--- config.mk ---
export PLATFORM = asap7
export DESIGN_NAME = rx_multi_out
export DESIGN_NICKNAME = d
export VERILOG_FILES = /design/src/rtl/rx_multi_out.sv
export SDC_FILE = /design/constraint.sdc
export NUM_CORES = 2
export LEC_CHECK = 0
export BUFFER_PORTS_ARGS = -buffer_cell BUFx4_ASAP7_75t_R
export CORE_UTILIZATION = 49
export CORNER = BC
export CTS_CLUSTER_SIZE = 25
export DETAILED_ROUTE_END_ITERATION = 8
export PLACE_DENSITY = 0.63
export SLEW_MARGIN = 20
export SYNTH_ARGS = -nofsm -noshare
export SYNTH_HDL_FRONTEND = slang
export SYNTH_SLANG_ARGS = --single-unit
--- constraint.sdc ---
# times in ps, capacitances in fF
create_clock -name adc_clk -period 610 [get_ports adc_clk]
set_input_delay 0 -clock adc_clk [delete_from_list [all_inputs] [get_ports adc_clk]]
set_output_delay 0 -clock adc_clk [all_outputs]
set_load 2 [all_outputs]
--- src/rtl/rx_multi_out.sv ---
// rx_multi_out: groups one captured I/Q sample per enabled channel into a round, buffers rounds in a shared FIFO, reads out 16-bit words.
// Latency: trigger to first FIFO write is 2 cycles; a round that does not fit is dropped whole. Backpressure: none upstream, the host pops at will.
// Optional: RX_MULTI_OUT_SEQ_TAG_EN prefixes every accepted round with a sequence/mask header entry.
module rx_multi_out #(
  parameter int NCH      = 4,
  parameter int RXO_BITS = 24,
  parameter int DEPTH    = 64
) (
  input  logic                     adc_clk,
  input  logic                     reset_n,
  input  logic [NCH-1:0]           ch_avail,
  input  logic [NCH*RXO_BITS-1:0]  ch_i,
  input  logic [NCH*RXO_BITS-1:0]  ch_q,
  input  logic                     set_chan_en,
  input  logic [NCH-1:0]           chan_en_in,
  input  logic                     rd_word,
  input  logic                     clr_status,
  output logic [15:0]              dout,
  output logic                     dout_valid,
  output logic [$clog2(DEPTH):0]   fill,
  output logic [NCH-1:0]           overrun,
  output logic                     overflow,
  output logic [15:0]              drop_cnt
);
  localparam int AW  = $clog2(DEPTH);
  localparam int EW  = 2 * RXO_BITS;
  localparam int WPS = (RXO_BITS == 24) ? 3 : 2;
  localparam int CW  = (NCH > 1) ? $clog2(NCH) : 1;

  if (RXO_BITS != 16 && RXO_BITS != 24) begin : g_bad_width
    $error("rx_multi_out: RXO_BITS must be 16 or 24");
  end

  typedef enum logic [1:0] {IDLE, CHECK, PUSH, HDR} state_t;

  state_t                state_q, state_d;
  logic [CW-1:0]         cur_ch_q, cur_ch_d;
  logic [NCH-1:0]        chan_en_q, chan_en_d, en_next_q, en_next_d;
  logic                  en_upd_q, en_upd_d;
  logic [NCH-1:0]        pending_q, pending_d;
  logic [RXO_BITS-1:0]   hold_i_q [NCH], hold_i_d [NCH];
  logic [RXO_BITS-1:0]   hold_q_q [NCH], hold_q_d [NCH];
  logic [NCH-1:0]        overrun_q, overrun_d;
  logic                  overflow_q, overflow_d;
  logic [15:0]           drop_cnt_q, drop_cnt_d;
  logic [AW-1:0]         wr_ptr_q, wr_ptr_d, rd_ptr_q, rd_ptr_d;
  logic [AW:0]           fill_q, fill_d;
  logic [1:0]            widx_q, widx_d;
  logic [15:0]           seq_q, seq_d;
  logic [EW-1:0]         mem_q [DEPTH];

  logic                  wr_en, rd_fire, pop, trigger, round_done;
  logic [EW-1:0]         wr_dat, head;
  logic [23:0]           head_i, head_q;
  logic [AW+1:0]         need, free;

  function automatic logic [CW-1:0] first_en(input logic [NCH-1:0] mask, input int from);
    first_en = '0;
    for (int c = NCH - 1; c >= 0; c--) begin
      if (mask[c] && c >= from) first_en = CW'(c);
    end
  endfunction

  function automatic logic more_en(input logic [NCH-1:0] mask, input int from);
    more_en = 1'b0;
    for (int c = 0; c < NCH; c++) begin
      if (mask[c] && c >= from) more_en = 1'b1;
    end
  endfunction

  always_comb begin
    need = '0;
    for (int c = 0; c < NCH; c++) need = need + (AW+2)'(chan_en_q[c]);
`ifdef RX_MULTI_OUT_SEQ_TAG_EN
    need = need + (AW+2)'(1);
`endif
  end
  assign free = (AW+2)'(DEPTH) - (AW+2)'(fill_q);

  assign trigger = (state_q == IDLE) && (pending_q == chan_en_q) && (chan_en_q != '0);

  always_comb begin
    state_d    = state_q;
    cur_ch_d   = cur_ch_q;
    chan_en_d  = chan_en_q;
    en_next_d  = en_next_q;
    en_upd_d   = en_upd_q;
    pending_d  = pending_q;
    hold_i_d   = hold_i_q;
    hold_q_d   = hold_q_q;
    overrun_d  = overrun_q;
    overflow_d = overflow_q;
    drop_cnt_d = drop_cnt_q;
    seq_d      = seq_q;
    wr_en      = 1'b0;
    wr_dat     = '0;
    round_done = 1'b0;

    if (clr_status) begin
      overrun_d  = '0;
      overflow_d = 1'b0;
      drop_cnt_d = '0;
    end

    for (int c = 0; c < NCH; c++) begin
      if (ch_avail[c] && chan_en_q[c]) begin
        if (pending_q[c]) begin
          overrun_d[c] = 1'b1;
        end else begin
          pending_d[c] = 1'b1;
          hold_i_d[c]  = ch_i[c*RXO_BITS +: RXO_BITS];
          hold_q_d[c]  = ch_q[c*RXO_BITS +: RXO_BITS];
        end
      end
    end

    case (state_q)
      IDLE: begin
        if (trigger) begin
          state_d = CHECK;
        end else if (en_upd_q) begin
          // Mask swaps only between rounds; half-collected samples belong to the old mask.
          chan_en_d = en_next_q;
          pending_d = '0;
          en_upd_d  = 1'b0;
        end
      end
      CHECK: begin
        if (free >= need) begin
`ifdef RX_MULTI_OUT_SEQ_TAG_EN
          state_d = HDR;
`else
          state_d = PUSH;
`endif
          cur_ch_d = first_en(chan_en_q, 0);
        end else begin
          pending_d  = '0;
          overflow_d = 1'b1;
          if (drop_cnt_d != 16'hFFFF) drop_cnt_d = drop_cnt_d + 16'd1;
          round_done = 1'b1;
          state_d    = IDLE;
        end
      end
      HDR: begin
        wr_en   = 1'b1;
        wr_dat  = {RXO_BITS'(seq_q), RXO_BITS'({8'hA5, 8'(chan_en_q)})};
        state_d = PUSH;
      end
      PUSH: begin
        wr_en               = 1'b1;
        wr_dat              = {hold_i_q[cur_ch_q], hold_q_q[cur_ch_q]};
        pending_d[cur_ch_q] = 1'b0;
        if (more_en(chan_en_q, int'(cur_ch_q) + 1)) begin
          cur_ch_d = first_en(chan_en_q, int'(cur_ch_q) + 1);
        end else begin
          round_done = 1'b1;
          state_d    = IDLE;
        end
      end
      default: state_d = IDLE;
    endcase

    if (set_chan_en) begin
      en_next_d = chan_en_in;
      en_upd_d  = 1'b1;
    end
`ifdef RX_MULTI_OUT_SEQ_TAG_EN
    if (round_done) seq_d = seq_q + 16'd1;
`endif
  end

  assign rd_fire  = rd_word && (fill_q != '0);
  assign pop      = rd_fire && (widx_q == 2'(WPS - 1));
  assign widx_d   = pop ? 2'd0 : (rd_fire ? widx_q + 2'd1 : widx_q);
  assign wr_ptr_d = wr_en ? wr_ptr_q + AW'(1) : wr_ptr_q;
  assign rd_ptr_d = pop ? rd_ptr_q + AW'(1) : rd_ptr_q;
  assign fill_d   = fill_q + (AW+1)'(wr_en) - (AW+1)'(pop);

  assign head   = mem_q[rd_ptr_q];
  assign head_i = 24'(head[EW-1:RXO_BITS]);
  assign head_q = 24'(head[RXO_BITS-1:0]);

  always_comb begin
    dout = '0;
    if (fill_q != '0) begin
      case (widx_q)
        2'd0:    dout = head_i[15:0];
        2'd1:    dout = head_q[15:0];
        default: dout = {head_i[23:16], head_q[23:16]};
      endcase
    end
  end

  always_ff @(posedge adc_clk) begin
    if (wr_en) mem_q[wr_ptr_q] <= wr_dat;
  end

  always_ff @(posedge adc_clk or negedge reset_n) begin
    if (!reset_n) begin
      state_q    <= IDLE;
      cur_ch_q   <= '0;
      chan_en_q  <= '0;
      en_next_q  <= '0;
      en_upd_q   <= 1'b0;
      pending_q  <= '0;
      hold_i_q   <= '{default: '0};
      hold_q_q   <= '{default: '0};
      overrun_q  <= '0;
      overflow_q <= 1'b0;
      drop_cnt_q <= '0;
      wr_ptr_q   <= '0;
      rd_ptr_q   <= '0;
      fill_q     <= '0;
      widx_q     <= '0;
      seq_q      <= '0;
    end else begin
      state_q    <= state_d;
      cur_ch_q   <= cur_ch_d;
      chan_en_q  <= chan_en_d;
      en_next_q  <= en_next_d;
      en_upd_q   <= en_upd_d;
      pending_q  <= pending_d;
      hold_i_q   <= hold_i_d;
      hold_q_q   <= hold_q_d;
      overrun_q  <= overrun_d;
      overflow_q <= overflow_d;
      drop_cnt_q <= drop_cnt_d;
      wr_ptr_q   <= wr_ptr_d;
      rd_ptr_q   <= rd_ptr_d;
      fill_q     <= fill_d;
      widx_q     <= widx_d;
      seq_q      <= seq_d;
    end
  end

  assign dout_valid = (fill_q != '0);
  assign fill       = fill_q;
  assign overrun    = overrun_q;
  assign overflow   = overflow_q;
  assign drop_cnt   = drop_cnt_q;
endmodule
==> impl_metrics.csv <==
group,metric,value,unit
sta,tightestPinTransition,295,ps
cts,cts_buffers,175,
detailed_routing,num_vias,164000,
floorplan,die_x,68.7,um
synth,yosysUniqueCellTypes,41,
synth,ys_top_cells_by_area,"DFFHQNx1, AO21x1, NOR2x1",
placement,port_buffers,249,
detailed_routing,drc,0,
floorplan,die_y,68.7,um
cts,cts_tree,"built",
critical_path,reg2reg_from,"cur_ch_q[0]$_DFFE_PN0P_",
sta,hold_viol,0,
sta,setup_tns,0,ps
detailed_routing,drt_iter0_drc,4237,
critical_path,endpoint_kind,"primary output",
cts,clockBufferDepth,4,
floorplan,pin_count,250,
synth,synth_seq_cells,3323,
floorplan,core,4420,sq um
floorplan,start_util,0.492,
cts,htree_levels,4,
critical_path,cp.required,610,ps
detailed_routing,first_pass_iters,6,
synth,synth_top_area_cell,"DFFHQNx1",
final_layout,layout-drive-gt1-share,0.283,
final_layout,syn_to_final_growth,11.2,%
sta,post-route-period-util,0.952,
floorplan,placementRows,246,
detailed_routing,viasPerCell,8.60,
final_layout,final_cells,19100,
sta,timing.final.crit_period,581,ps
critical_path,cp_max_fo,51,
detailed_routing,drt-total-wl,66700,um
final_layout,stdcell_area,2420,sq um
sta,fin_skew,16.0,ps
sta,rsz0062_at_grt,"false",
sta,drv_slew,0,
cts,clkLatencyLatePin,110,ps
synth,synth_ff_type,"DFFHQNx1",
sta,timing.hold.ws,30.8,ps
sta,setup_viol,0,
placement,dpl_cell_area,2160,sq um
critical_path,critPathKind,"reg2out",
sta,fmax,1.72,GHz
final_layout,final_core_util,0.547,
synth,syn_area,2180,sq um
power_and_ir_drop,ir_drop,6.44,mV
cts,cts.sinks,3323,
global_route,grt.total_usage,0.162,
synth,ys_seq_area_frac,0.455,
critical_path,r2r_slack,199,ps
synth,synthCells,16700,
global_route,gr-total-overflow,0,
final_layout,nNetsFinal,18500,
placement,dp_hpwl,36300,um
synth,yosysWarnings,1,
cts,clockRootBuffer,"BUFx16f",
power_and_ir_drop,p_per_area,11800,nW/um^2
synth,synthDominantCellAreaShare,0.411,
placement,dp_cells,16700,
final_layout,diodes,0,
detailed_routing,wire_per_inst,3.49,um
global_route,grt_max_degree,126,
outcome,run_status,"complete, no violations",
critical_path,r2r_end,"mem_q[38][13]$_DFFE_PP_",
synth,syn_avg_cell_area,0.130,sq um
cts,path_clk_slew,21,ps
job,drv_cap,0,
critical_path,cp.arrival,581,ps
synth,postSynth.asyncResetShare,0.0755,
hold_path,hp-class,"in2async",
floorplan,die_area,4710,sq um
power_and_ir_drop,leakage,1610,nW
global_route,grt_pass1_wl,92600,um
placement,gp_congestion,0.576,
detailed_routing,antenna_left,0,
global_route,grt_pass1_vias,138000,
critical_path,reg2reg_depth,5,
sta,max_slew_margin,0.0778,
critical_path,startpoint_type,"flop",
logic make-up (layout without fill, tap and decap cells):
family,Yosys count,count (layout),synth area share
flip-flops,3323,3323,0.455
other,1,251,0.0000201
AND/OR/NAND/NOR,5510,5510,0.222
XOR/XNOR,30,30,0.00221
AO/OA/AOI/OAI,5889,5889,0.259
adder cells (fa/ha/maj),2,2,0.000154
buffers and inverters,1935,3382,0.0614
worst max path at each step:
stage                              from                endpoint  slack, ps
3_3_place_gp    rd_ptr_q[0]$_DFFE_PN0P_                 dout[3]        125
3_5_place_dp    rd_ptr_q[2]$_DFFE_PN0P_                 dout[8]        132
5_1_grt         rd_ptr_q[2]$_DFFE_PN0P_                 dout[8]          9
4_1_cts         rd_ptr_q[1]$_DFFE_PN0P_                 dout[8]         20
6_report        rd_ptr_q[2]$_DFFE_PN0P_                 dout[8]         29
2_1_floorplan  chan_en_q[1]$_DFFE_PN0P_  drop_cnt[10]$_DFF_PN0_        323
power breakdown:
group	internal, mW	switching, mW
combinational	4.32	5.85
clock	4.67	3.09
sequential	9.77	0.786
total	18.8	9.72
state kept, by name, summed over array words and instances, names as in the netlist, 2 cells and up:
| name | cells |
|---|---|
| pending_q | 4 |
| rd_ptr_q | 6 |
| fill | 7 |
| chan_en_q | 4 |
| overrun | 4 |
| hold_q_q | 96 |
| hold_i_q | 96 |
| cur_ch_q | 2 |
| wr_ptr_q | 6 |
| en_next_q | 4 |
| mem_q | 3072 |
| widx_q | 2 |
| state_q | 2 |
| drop_cnt | 16 |
worst max-delay path: stages (launching register included):
cell and delay [ps]:
DFFASRHQNx1 50, INVx2 21, AND2x6 29, BUFx16f 35, BUFx6f 45, BUFx3 25
AO22x1 23, AO221x1 26, OA211x2 25, NOR2x1 8, AO32x1 28, AO221x1 37
BUFx4 28
what timing repair did:
| action | CTS | global route |
|---|---|---|
| hold buffers | 2059 | 0 |
| setup endpoints to repair | 4 | 14 |
| setup buffers | 3 | 5 |
| endpoints found under the hold margin | 481 | 0 |
cell usage in the layout (no fill, tap or decap), drive strengths merged, types with 106 or more instances in the layout:
cell       Yosys  final
NAND2        343    343
AO21        4657   4657
BUF         1659   3068
OA211        383    383
INV          276    311
AO221        147    147
AND2        1371   1371
DFFASRHQN    251    251
OA21         131    131
OR3          278    278
AO22         450    450
NOR2        3273   3273
OR2          106    106
DFFHQN      3072   3072
TIEHI          1    251
final cells by class:
cell class                      count  area [sq um]
Clock buffer                      280          95.5
Clock inverter                     38          4.11
Fill cell                       21100          2000
Inverter                          276          12.3
Multi-Input combinational cell  11400          1060
Sequential cell                  3323           991
Tap cell                          740          21.6
Tie cell                          251          11.0
Timing Repair Buffer             2788           228
cells in the mapped netlist, types with 26 or more instances:
cell / number
AND2x2: 1371
AND3x1: 53
AO21x1: 4657
AO221x1: 147
AO22x1: 450
AO32x1: 26
BUFx2: 1625
BUFx3: 31
DFFASRHQNx1: 251
DFFHQNx1: 3072
INVx1: 274
NAND2x1: 343
NOR2x1: 3273
OA211x2: 383
OA21x2: 131
OR2x2: 106
OR3x1: 278
OR4x1: 40
XNOR2x2: 26
layer usage:
| layer | GRT usage | routed length (um) | up-vias |
|---|---|---|---|
| M2 | 0.381 | 24200 | 91700 |
| M1 | - | - | 58800 |
| M6 | 0.0000652 | 8 | 6 |
| M4 | 0.0432 | 8130 | 1363 |
| M7 | 0.000267 | 15 | - |
| M3 | 0.333 | 32100 | 12500 |
| M5 | 0.0342 | 2180 | 18 |
stage by stage:
| step | setup WS (ps) | total power, mW |
|---|---|---|
| 5_1_grt | 8.59 | 29.0 |
| 6_report | 29.0 | 28.5 |
| 3_5_place_dp | 132 | 19.4 |
| 2_1_floorplan | 323 | 17.9 |
| 3_3_place_gp | 125 | 19.4 |
| 4_1_cts | 19.7 | 28.0 |
Power figures use the tool's default switching activity.
